**src/rtl/sub_pkg.sv**
```systemverilog
// Shared types and constants for the bit-serial subtractor.
package sub_pkg;

    // Default operand/result width.
    localparam int DEFAULT_WIDTH = 4;

    // Controller states. Encoding 2'd3 is unused and recovers to IDLE.
    typedef enum logic [1:0] {
        IDLE = 2'd0,
        RUN  = 2'd1,
        DONE = 2'd2
    } state_t;

endpackage : sub_pkg

```
**src/rtl/sub_bit.sv**
```systemverilog
// Combinational full-subtractor cell: a - b - bin -> difference d, borrow bout.
module sub_bit (
    input  logic a,
    input  logic b,
    input  logic bin,
    output logic d,
    output logic bout
);

    // Borrow out when b exceeds a, or when a == b and a borrow is pending.
    always_comb begin
        d    = a ^ b ^ bin;
        bout = (~a & b) | (~(a ^ b) & bin);
    end

endmodule : sub_bit

```
**src/rtl/sub_serial.sv**
```systemverilog
// Bit-serial subtractor: out = (num1 - num2) mod 2^WIDTH, bout = num1 < num2.
// One bit per clock, LSB first, with a start/busy/done handshake.
//
// Handshake: start is sampled on every rising edge but only acted on in IDLE
// or DONE; there it captures num1/num2 and the FSM enters RUN. busy is high
// exactly while in RUN (start is ignored then). done is high for the single
// DONE cycle, during which out/bout carry the fresh result; out/bout then hold
// until the next done. A start seen in DONE begins the next operation with no
// idle gap.
module sub_serial
    import sub_pkg::*;
#(
    parameter int WIDTH = DEFAULT_WIDTH
) (
    input  logic             clk,
    input  logic             rst,
    input  logic             start,
    input  logic [WIDTH-1:0] num1,
    input  logic [WIDTH-1:0] num2,
    output logic             busy,
    output logic             done,
    output logic [WIDTH-1:0] out,
    output logic             bout
);

    // Bit-counter width, derived from WIDTH.
    localparam int CW = $clog2(WIDTH + 1);
    localparam logic [CW-1:0] LAST_CNT = CW'(WIDTH - 1);

    state_t           state_q, state_d;
    logic [WIDTH-1:0] a_q, a_d;
    logic [WIDTH-1:0] b_q, b_d;
    // The result register keeps the WIDTH-1 difference bits produced so far;
    // the last bit comes straight from the cell and is merged on the final
    // step, so the full result never needs an extra shift.
    logic [WIDTH-2:0] r_q, r_d;
    logic             br_q, br_d;
    logic [CW-1:0]    cnt_q, cnt_d;
    logic [WIDTH-1:0] out_q, out_d;
    logic             bout_q, bout_d;

    logic             bit_d;
    logic             bit_bout;
    logic [WIDTH-1:0] r_full;

    // One full-subtractor cell handles the current LSB pair and running borrow.
    sub_bit u_sub_bit (
        .a    (a_q[0]),
        .b    (b_q[0]),
        .bin  (br_q),
        .d    (bit_d),
        .bout (bit_bout)
    );

    // Result after shifting this step's difference bit into the MSB.
    assign r_full = {bit_d, r_q};

    // Next-state, datapath and result-register update.
    always_comb begin
        state_d = state_q;
        a_d     = a_q;
        b_d     = b_q;
        r_d     = r_q;
        br_d    = br_q;
        cnt_d   = cnt_q;
        out_d   = out_q;
        bout_d  = bout_q;
        case (state_q)
            IDLE, DONE: begin
                if (start) begin
                    a_d     = num1;
                    b_d     = num2;
                    r_d     = '0;
                    br_d    = 1'b0;
                    cnt_d   = '0;
                    state_d = RUN;
                end else begin
                    state_d = IDLE;
                end
            end
            RUN: begin
                a_d   = a_q >> 1;
                b_d   = b_q >> 1;
                r_d   = r_full[WIDTH-1:1];
                br_d  = bit_bout;
                cnt_d = cnt_q + CW'(1);
                if (cnt_q == LAST_CNT) begin
                    out_d   = r_full;
                    bout_d  = bit_bout;
                    state_d = DONE;
                end
            end
            default: begin
                state_d = IDLE;
            end
        endcase
    end

    // State and datapath registers; reset aborts any operation immediately.
    always_ff @(posedge clk or posedge rst) begin
        if (rst) begin
            state_q <= IDLE;
            a_q     <= '0;
            b_q     <= '0;
            r_q     <= '0;
            br_q    <= 1'b0;
            cnt_q   <= '0;
            out_q   <= '0;
            bout_q  <= 1'b0;
        end else begin
            state_q <= state_d;
            a_q     <= a_d;
            b_q     <= b_d;
            r_q     <= r_d;
            br_q    <= br_d;
            cnt_q   <= cnt_d;
            out_q   <= out_d;
            bout_q  <= bout_d;
        end
    end

    // Status and result outputs decode directly from registers.
    always_comb begin
        busy = (state_q == RUN);
        done = (state_q == DONE);
        out  = out_q;
        bout = bout_q;
    end

endmodule : sub_serial

```
**config.mk**
```make
export PLATFORM = asap7
export DESIGN_NAME = sub_serial
export DESIGN_NICKNAME = d
export VERILOG_FILES = /design/src/rtl/sub_pkg.sv /design/src/rtl/sub_bit.sv /design/src/rtl/sub_serial.sv
export SDC_FILE = /design/constraint.sdc
export NUM_CORES = 1
export LEC_CHECK = 0
export BUFFER_PORTS_ARGS = -buffer_cell BUFx2_ASAP7_75t_R
export CORE_MARGIN = 2.5
export CORE_UTILIZATION = 56
export CORNER = TC
export DETAILED_ROUTE_END_ITERATION = 8
export PLACE_DENSITY = 0.79
export SLEW_MARGIN = 20
export SYNTH_ARGS = -nofsm -noshare
export SYNTH_HDL_FRONTEND = slang
export SYNTH_HIERARCHICAL = 1
export SYNTH_MINIMUM_KEEP_SIZE = 0
export SYNTH_SLANG_ARGS = --single-unit
```
**constraint.sdc**
```tcl
# times in ps, capacitances in fF
create_clock -name clk -period 225 [get_ports clk]
set_input_delay 0 -clock clk [delete_from_list [all_inputs] [get_ports clk]]
set_output_delay 0 -clock clk [all_outputs]
set_load 2 [all_outputs]
```
==> run_results.csv, run 1 <==
group,metric,value,unit
outcome,status,"completed",
sta,max_freq,4566,MHz
global_route,grt_max_degree,23,
sta,setup_viol,0,
drt,firstDrtPassIters,4,
cts,clock_sinks,22,
sta,slew_headroom,44.19,%
cells_and_area,drive_above_1_share,38.99,%
drt,wl_m3,145,um
cells_and_area,final_cell_mix,"34 x BUFx2, 24 x INVx1, 22 x DFFASRHQNx1, 22 x TIEHIx1, 8 x AND3x1",
global_route,grtUsageTotal,3.405,%
critical_path,cp.required,261,ps
critical_path,worst_path_max_delay_cell,"OR5x1",
synth,ys_ff_latch,22,
critical_path,path_delay_family,"simple AND/OR/NAND/NOR gates",
cells_and_area,area_growth,29.04,%
drt,vias_per_cell,5.769,
cts,root_buffer,"BUFx2",
critical_path,r2r_end,"cnt_q[2]$_DFFE_PP0P_",
cells_and_area,antennaDiodeCount,0,
sta,rsz0062_at_grt,"false",
critical_path,crit_path_max_fanout,6,
place,dp.final_hpwl,217.9,um
min_path,holdPathStages,4,
cts,ctsResizeCount,0,
sta,tightest_slew,178.6,ps
pwr,pwr-share-seq,37.8,%
sta,period_needed,219.0,ps
critical_path,critPathLaunchType,"flip-flop",
pwr,power.switching,0.2135,mW
pwr,p_int,0.3563,mW
drt,ant_nets,0,
place,gp_routability_congestion,0.4497,
drt,wl_m2,100,um
sta,setup_tns,0,ps
critical_path,r2r_slack,6,ps
cts,clkTransAtPathRegs,36,ps
drt,drtIter0Drc,59,
pwr,p_leak,12.18,nW
flow_run,maxCapViolations,0,
floorplanning,initial_core_util,61.74,%
floorplanning,dieArea,106.0,um^2
cells_and_area,fillers,123,
min_path,min-delay-start,"num1[1]",
sta,finClkSkew,4.170,ps
critical_path,worstSetupPathType,"reg -> reg",
cells_and_area,nNetsFinal,172,
global_route,first_global_vias,1055,
drt,routedWlPerCell,1.503,um
global_route,gr-total-overflow,0,
place,io_buffers,17,
floorplanning,fp-row-count,18,
cts,cts_made_buffers,3,
critical_path,path_buf_inv,2,
sta,slew_viol_final,0,
cts,clock_path_buffers,2,
cells_and_area,final_common_cell,"BUFx2",
sta,whs,2.504,ps
critical_path,slowest_delay,76,ps
global_route,grt_pass1_wl,486,um
pwr,power-per-cell-area,28100,nW/um^2
synth,synthArstFlopShare,100.0,%
synth,ys_types,28,
min_path,whs_endpoint,"a_q[1]$_DFFE_PP0P_",
synth,synth_flop_cell,"DFFASRHQNx1",
critical_path,arrival,255,ps
cts,cts_tree,"done",
synth,synth.avg_cell_area,0.1541,um^2
synth,ys_seq_area_share,53.06,%
floorplanning,die-width,10.30,um
synth,ys_warn_count,33,
cts,clk_latency,47,ps
floorplanning,core_area,25.46,um^2
pwr,vdd_drop_max,0.01376,V
drt,num_vias,1125,
pwr,comb_power_share,51.2,%
synth,syn_area,15.72,um^2
min_path,hold_class,"in -> reg",
sta,finalCritPeriodShare,97.33,%
critical_path,reg2reg_depth,4,
critical_path,crit_chain,"BUFx3, OR5x1, INVx4, AO21x2",
drt,drt_wl_total,293,um
cts,cts_max_level,1,
sta,hold_viol_final,0,
drt,route.detailed.drc,0,
floorplanning,ios,18,
drt,routed-wl-m4,30,um
critical_path,reg2reg_from,"state_q[0]$_DFFE_PP0P_",
synth,postSynthCellCount,102,
pwr,swShare,37.47,%
pwr,clock_power_share,11.0,%
floorplanning,fp.dieH,10.30,um
critical_path,critPathCaptureType,"flip-flop",
[sequential cells by signal, indices dropped and copies added, names as in the netlist]
register  count
b_q           4
r_q           3
a_q           4
state_q       2
cnt_q         3
br_q          1
bout          1
out           4
[metal layers]
| layer | up-vias | global-route usage (%) |
|---|---|---|
| M7 | - | 0 |
| M5 | 2 | 1.533 |
| M3 | 71 | 6.545 |
| M6 | 0 | 0 |
| M1 | 437 | - |
| M2 | 595 | 7.103 |
| M4 | 20 | 1.443 |
[power by group through the flow]
stage,clock [mW],combinational (mW),sequential (mW)
floorplan,0,0.231,0.224
global placement,0,0.272,0.223
detailed placement,0,0.276,0.225
CTS,0.0627,0.293,0.215
global route,0.0667,0.308,0.218
finish,0.0626,0.292,0.215
[worst max path at each step]
stage                      endpoint  slack, ps              startpoint  cells after the start
5_1_grt          out[3]$_DFFE_PP0P_        0.4      a_q[0]$_DFFE_PP0P_                      6
2_1_floorplan    out[3]$_DFFE_PP0P_         25      a_q[0]$_DFFE_PP0P_                      6
3_3_place_gp   cnt_q[2]$_DFFE_PP0P_          6  state_q[0]$_DFFE_PP0P_                      3
6_report       cnt_q[2]$_DFFE_PP0P_          6  state_q[0]$_DFFE_PP0P_                      4
4_1_cts          out[3]$_DFFE_PP0P_          7      a_q[0]$_DFFE_PP0P_                      6
3_5_place_dp   cnt_q[2]$_DFFE_PP0P_          4  state_q[0]$_DFFE_PP0P_                      3
[per-stage QoR]
step	util [%]	worst slack, ps	std cells	instance area, um^2	total power [mW]
after floorplan	-	24.86	123	16.64	0.4553
after CTS	79.10	6.813	193	20.14	0.5709
after global placement	73.43	6.146	175	18.69	0.4948
after detailed placement	73.43	4.334	175	18.69	0.5006
final	79.67	5.999	195	20.28	0.5698
after global routing	79.67	0.4445	195	20.28	0.5933
[logic make-up after synthesis]
group           count (synthesis)  synth area share [%]
simple gates                   22                 13.82
flops                          22                 53.06
compound gates                 22                 18.74
other cells                     1                0.2783
fa+ha+maj                       1                 1.299
buf+inv                        34                 12.80
[area by class of cell]
class,count,area [um^2],area share [%]
tie,22,0.9623,4.745
clock buffer,4,0.3937,1.941
inverter,28,1.341,6.614
sequential,22,8.340,41.12
multi-input combinational,45,5.322,26.24
timing repair buffer,38,2.872,14.16
tap,36,1.050,5.176
[cell usage after synthesis (2+ instances only)]
| master | n | area share, % |
|---|---|---|
| AND2x2 | 3 | 1.7 |
| INVx1 | 24 | 6.7 |
| DFFASRHQNx1 | 22 | 53 |
| AO221x2 | 6 | 6.1 |
| AND5x1 | 5 | 3.7 |
| AO32x1 | 3 | 2.2 |
| AND3x1 | 8 | 4.5 |
| AOI21x1 | 5 | 3.7 |
| AO32x2 | 3 | 2.5 |
| INVx3 | 2 | 0.93 |
| BUFx6f | 3 | 2.8 |
| BUFx2 | 2 | 0.93 |
[repair_timing]
item / in CTS / in global routing
setup buffers: 2 / 0
hold endpoints to repair: 33 / 2
setup endpoints to repair: 1 / 0
hold buffers: 12 / 2
[worst reg2reg max path: stages, from the launching register on]
cell,delay [ps]
DFFASRHQNx1,72
BUFx3,26
OR5x1,76
INVx4,16
AO21x2,18
No activity file was read; power rests on OpenSTA's default activity.
==> run 2, diff against run 1 <==
Settings changed: ABC_AREA from default to 1, PLACE_DENSITY 0.79 to 0.78.
==> run_results.csv, run 2 <==
group,metric,value,unit
critical_path,critPathLaunchType,"flip-flop",
critical_path,cp.required,259,ps
cells_and_area,nNetsFinal,195,
floorplanning,dieArea,110.4,um^2
drt,ant_nets,0,
cts,root_buffer,"BUFx2",
floorplanning,fp.dieH,10.51,um
drt,drtIter0Drc,34,
cells_and_area,antennaDiodeCount,0,
global_route,grtUsageTotal,3.552,%
pwr,power.switching,0.2955,mW
cells_and_area,fillers,118,
cells_and_area,multiInputGateArea,6.896,um^2
synth,yosysMostFrequentCell,"INVx1",
place,dp.final_hpwl,224.5,um
outcome,status,"completed",
critical_path,critPathCaptureType,"flip-flop",
cts,clock_sinks,22,
cts,cts_tree,"done",
place,gp_routability_congestion,0.4790,
sta,hold_viol_final,0,
cells_and_area,area_growth,32.53,%
synth,ys_types,22,
global_route,grt_pass1_wl,510,um
cts,clk_latency,46,ps
synth,ys_warn_count,33,
synth,synth_top_area_cell,"DFFASRHQNx1",
synth,synth_flop_cell,"DFFASRHQNx1",
critical_path,arrival,252,ps
floorplanning,fp-row-count,19,
floorplanning,initial_core_util,60.71,%
drt,num_vias,1165,
synth,ys_ff_latch,22,
pwr,p_int,0.3736,mW
sta,setup_viol,0,
drt,route.detailed.drc,0,
cells_and_area,fin_util,80.46,%
pwr,swShare,44.16,%
critical_path,worstSetupPathType,"reg -> reg",
min_path,hold_class,"in -> reg",
pwr,clock_power_share,6.8,%
pwr,power-per-cell-area,29720,nW/um^2
flow_run,maxCapViolations,0,
cells_and_area,final_common_cell,"BUFx2",
cells_and_area,seq_area,8.340,um^2
synth,synth_top_area_share,49.10,%
critical_path,crit_path_max_fanout,11,
drt,drt_wl_total,319,um
pwr,comb_power_share,61.5,%
cts,cts_max_level,1,
floorplanning,ios,18,
synth,ys_top_cells_by_count,"23 x INVx1, 22 x DFFASRHQNx1, 12 x NAND2x1",
sta,finalCritPeriodShare,97.18,%
cts,clkTransAtPathRegs,33,ps
place,io_buffers,17,
pwr,pwr-share-seq,31.7,%
global_route,first_global_vias,1156,
synth,synth.avg_cell_area,0.1517,um^2
global_route,gr-total-overflow,0,
synth,ys_seq_area_share,49.10,%
sta,slew_headroom,43.39,%
floorplanning,die-width,10.51,um
sta,setup_tns,0,ps
sta,slew_viol_final,0,
pwr,p_leak,14.26,nW
sta,period_needed,218.6,ps
cts,clock_path_buffers,2,
cells_and_area,final_cell_mix,"40 x BUFx2, 23 x INVx1, 22 x DFFASRHQNx1, 22 x TIEHIx1, 11 x NAND2x1",
sta,max_freq,4574,MHz
synth,synthTopCellsByArea,"DFFASRHQNx1 49%, NAND2x1 6.2%, OAI21x1 6.2%",
floorplanning,core_area,27.98,um^2
drt,routedWlPerCell,1.457,um
synth,synthArstFlopShare,100.0,%
drt,firstDrtPassIters,2,
cts,cts_made_buffers,3,
pwr,vdd_drop_max,0.01739,V
sta,whs,1.395,ps
synth,postSynthCellCount,112,
cells_and_area,drive_above_1_share,39.78,%
sta,tightest_slew,181.2,ps
sta,finClkSkew,3.904,ps
drt,vias_per_cell,5.320,
global_route,grt_max_degree,23,
synth,syn_area,16.99,um^2
[run 2: cell count changes in the layout (fill, tap and decap cells not counted), moves of 5 or more]
| cell | previous run | this run |
|---|---|---|
| BUFx2 | 34 | 40 |
| AND3x1 | 8 | 2 |
| OAI21x1 | 0 | 9 |
| AO221x2 | 6 | 0 |
| NAND2x1 | 1 | 11 |
| NAND2x2 | 1 | 6 |
| AO21x2 | 1 | 6 |
| NOR2x1 | 1 | 8 |
| AOI22x1 | 0 | 6 |
| AND5x1 | 5 | 0 |
[run 2: cells by family after synthesis]
kind of cell    synth area share (%)
other cells                   0.2575
compound gates                 17.85
xor+xnor                      0.9442
fa+ha+maj                      1.202
buf+inv                        10.39
simple gates                   20.26
flops                          49.10
[run 2: area by class of cell]
| class | instances | share of cell area (%) |
|---|---|---|
| Clock buffer | 3 | 0.9715 |
| Inverter | 26 | 5.376 |
| Multi-Input combinational cell | 60 | 30.63 |
| Sequential cell | 22 | 37.05 |
| Tap cell | 38 | 4.922 |
| Tie cell | 22 | 4.275 |
| Timing Repair Buffer | 48 | 16.77 |
[run 2: per-stage QoR]
step | instance area [um^2] | cells | setup slack, ps | total power, mW
2_1_floorplan | 17.90 | 133 | 14.92 | 0.5468
3_3_place_gp | 20.19 | 190 | 9.730 | 0.5805
3_5_place_dp | 20.19 | 190 | 5.603 | 0.5854
4_1_cts | 21.84 | 212 | 0.5494 | 0.6401
5_1_grt | 22.51 | 219 | -0.3163 | 0.6974
6_report | 22.51 | 219 | 6.352 | 0.6691
[run 2: critical path, stage by stage, from the launching register on]
cell	delay [ps]
DFFASRHQNx1	86
BUFx3	31
INVx2	12
NAND2x2	12
BUFx6f	25
OA21x2	27
NOR2x1	10
[run 2: layer usage]
metal | wire length (um) | GRT usage (%)
M2 | 110 | 7.063
M4 | 24 | 1.417
M6 | 0 | 0
M3 | 164 | 7.135
M5 | 19 | 1.689
M7 | 0 | 0
[run 2: final timing paths]
| path | from | endpoint | slack [ps] | cells after the start |
|---|---|---|---|---|
| max | state_q[0]$_DFFE_PP0P_ | cnt_q[1]$_DFFE_PP0P_ | 6 | 6 |
| min | num1[2] | a_q[2]$_DFFE_PP0P_ | 1 | 5 |
| max reg2reg | state_q[0]$_DFFE_PP0P_ | cnt_q[1]$_DFFE_PP0P_ | 6 | 6 |
| min reg2reg | r_q[1]$_DFFE_PP0P_ | out[1]$_DFFE_PP0P_ | 60 | 1 |
| max in group asynchronous | rst | cnt_q[2]$_DFFE_PP0P_ | 183 | 3 |
| min in group asynchronous | rst | b_q[1]$_DFFE_PP0P_ | 9 | 3 |
[run 2: power groups by stage]
stage	Combinational [mW]	Sequential (mW)	Clock [mW]
after floorplan	0.329	0.217	0
after global placement	0.364	0.216	0
after detailed placement	0.368	0.218	0
after CTS	0.381	0.213	0.0464
after global routing	0.433	0.215	0.0501
final	0.411	0.212	0.0456
[run 2: repair_timing]
| action | in CTS | in global routing |
|---|---|---|
| endpoints found under the setup margin | 1 | 2 |
| pin swaps | 1 | 1 |
| hold endpoints to repair | 30 | 2 |
| hold buffers | 18 | 2 |
| setup buffers | 1 | 5 |
| gates resized for setup | 1 | 2 |
==> run 3, diff against run 2 <==
Settings changed: GPL_TIMING_DRIVEN from default to 0.
==> run_results.csv, run 3 (synthesis results as in run 2) <==
group,metric,value,unit
critical_path,worstSetupPathType,"reg -> reg",
drt,wl_m3,158,um
critical_path,slowest_delay,62,ps
drt,routedWlPerCell,1.408,um
cts,clock_path_buffers,2,
pwr,vdd_drop_max,0.01710,V
cts,clk_latency,46,ps
cells_and_area,final_common_cell,"BUFx2",
critical_path,arrival,260,ps
cells_and_area,final_cell_mix,"44 x BUFx2, 22 x DFFASRHQNx1, 22 x TIEHIx1",
cells_and_area,drive_above_1_share,40.56,%
sta,slew_headroom,42.67,%
cells_and_area,final_area,22.57,um^2
critical_path,critPathCaptureType,"flip-flop",
drt,drt_wl_total,307,um
place,gp_routability_congestion,0.4702,
sta,period_needed,216.3,ps
cts,clock_sinks,22,
flow_run,maxCapViolations,0,
place,dpl.cell_count,188,
critical_path,worst_path_max_delay_cell,"DFFASRHQNx1",
critical_path,cp.required,269,ps
place,place_worst_setup_slack,0.7774,ps
place,io_buffers,17,
pwr,power-per-cell-area,29420,nW/um^2
drt,vias_per_cell,5.174,
pwr,comb_power_share,60.2,%
sta,hold_viol_final,0,
cts,root_buffer,"BUFx2",
critical_path,critPathLaunchType,"flip-flop",
drt,route.detailed.drc,0,
cells_and_area,area_growth,32.87,%
sta,max_freq,4624,MHz
drt,num_vias,1128,
sta,tightest_slew,183.5,ps
sta,setup_tns,0,ps
critical_path,path_delay_family,"flip-flops",
pwr,power.switching,0.2962,mW
place,dpl-instance-area,20.25,um^2
pwr,fin_total_pwr,0.6639,mW
pwr,p_leak,14.42,nW
place,dp.final_hpwl,224.3,um
global_route,gr-total-overflow,0,
global_route,grt_pass1_wl,520,um
pwr,swShare,44.62,%
drt,top_layer_used,"M5",
drt,ant_nets,0,
cts,clkTransAtPathRegs,34,ps
global_route,first_global_vias,1125,
cells_and_area,stdcell_count,218,
global_route,grtUsageTotal,3.640,%
cts,cts_max_level,1,
drt,routed-wl-m4,25,um
cts,cts_tree,"done",
cells_and_area,fin_util,80.67,%
drt,firstDrtPassIters,2,
critical_path,path_buf_inv,3,
critical_path,crit_path_max_fanout,2,
critical_path,path_common_cell,"INVx1",
sta,rsz0062_at_grt,"false",
cts,cts_made_buffers,3,
floorplanning,fp.dieH,10.51,um
sta,setup_ws,8.727,ps
pwr,pwr-share-seq,32.9,%
cells_and_area,antennaDiodeCount,0,
sta,finalCritPeriodShare,96.12,%
drt,drtIter0Drc,43,
sta,slew_viol_final,0,
floorplanning,ios,18,
cells_and_area,nNetsFinal,194,
pwr,p_int,0.3677,mW
sta,whs,3.968,ps
outcome,status,"completed",
pwr,clock_power_share,6.9,%
floorplanning,dieArea,110.4,um^2
sta,setup_viol,0,
drt,wl_m2,107,um
min_path,hold_class,"in -> reg",
sta,finClkSkew,3.879,ps
floorplanning,initial_core_util,60.71,%
floorplanning,die-width,10.51,um
floorplanning,fp-row-count,19,
global_route,grt_max_degree,23,
critical_path,crit_chain,"INVx1, INVx3, FAx1, INVx1, NOR2x1, AO21x2",
floorplanning,core_area,27.98,um^2
==> run 3: changes by cell type in the layout (fill, tap and decap cells not counted) <==
cell,previous run,this run
BUFx3,9,3
BUFx2,40,44
INVx1,23,21
INVx2,1,3
BUFx12f,0,1
==> run 3: power groups by stage <==
stage          Clock, mW  Sequential [mW]  Combinational, mW
2_1_floorplan          0            0.217              0.329
3_3_place_gp           0            0.220              0.373
3_5_place_dp           0            0.222              0.378
4_1_cts           0.0467            0.217              0.395
5_1_grt           0.0506            0.222              0.420
6_report          0.0456            0.218              0.400
==> run 3: cell type report <==
type                    instances  area, um^2
fillers                       133       5.409
multi-input cells              60       6.896
well taps                      38       1.108
clock buffers                   3      0.2187
flip-flops and latches         22       8.340
repair buffers                 44       3.251
plain buffers                   3      0.5540
tie cells                      22      0.9623
inverters                      26       1.239
==> run 3: path summary, 6_finish.rpt <==
check / startpoint / endpoint / slack, ps / cells after the start
min in group asynchronous: rst / b_q[0]$_DFFE_PP0P_ / 10 / 3
max in group asynchronous: rst / cnt_q[1]$_DFFE_PP0P_ / 181 / 3
setup reg to reg: a_q[0]$_DFFE_PP0P_ / r_q[2]$_DFFE_PP0P_ / 9 / 6
hold / removal: num2[0] / b_q[0]$_DFFE_PP0P_ / 4 / 5
setup / recovery: a_q[0]$_DFFE_PP0P_ / r_q[2]$_DFFE_PP0P_ / 9 / 6
hold reg to reg: r_q[2]$_DFFE_PP0P_ / out[2]$_DFFE_PP0P_ / 60 / 1
==> run 3: worst min-delay path: cells and delay by family <==
| family | cells | cell delay, ps |
|---|---|---|
| AOI/OAI and AO/OA | 1 | 12 |
| and+or+nand+nor | 1 | 8 |
| buffers and inverters | 3 | 51 |
==> run 3: metal layers <==
| metal | up-vias | track usage (%) |
|---|---|---|
| M1 | 454 | - |
| M2 | 607 | 7.411 |
| M3 | 51 | 7.326 |
| M4 | 16 | 1.381 |
| M5 | 0 | 1.579 |
| M6 | 0 | 0 |
| M7 | - | 0 |
==> run 3: timing repair <==
action,4_1_cts,5_1_grt
hold buffers,22,3
hold endpoints to repair,31,3
setup endpoints to repair,5,10
cloned,0,0
pin swaps,0,1
resized for setup,0,4
setup buffers,1,1
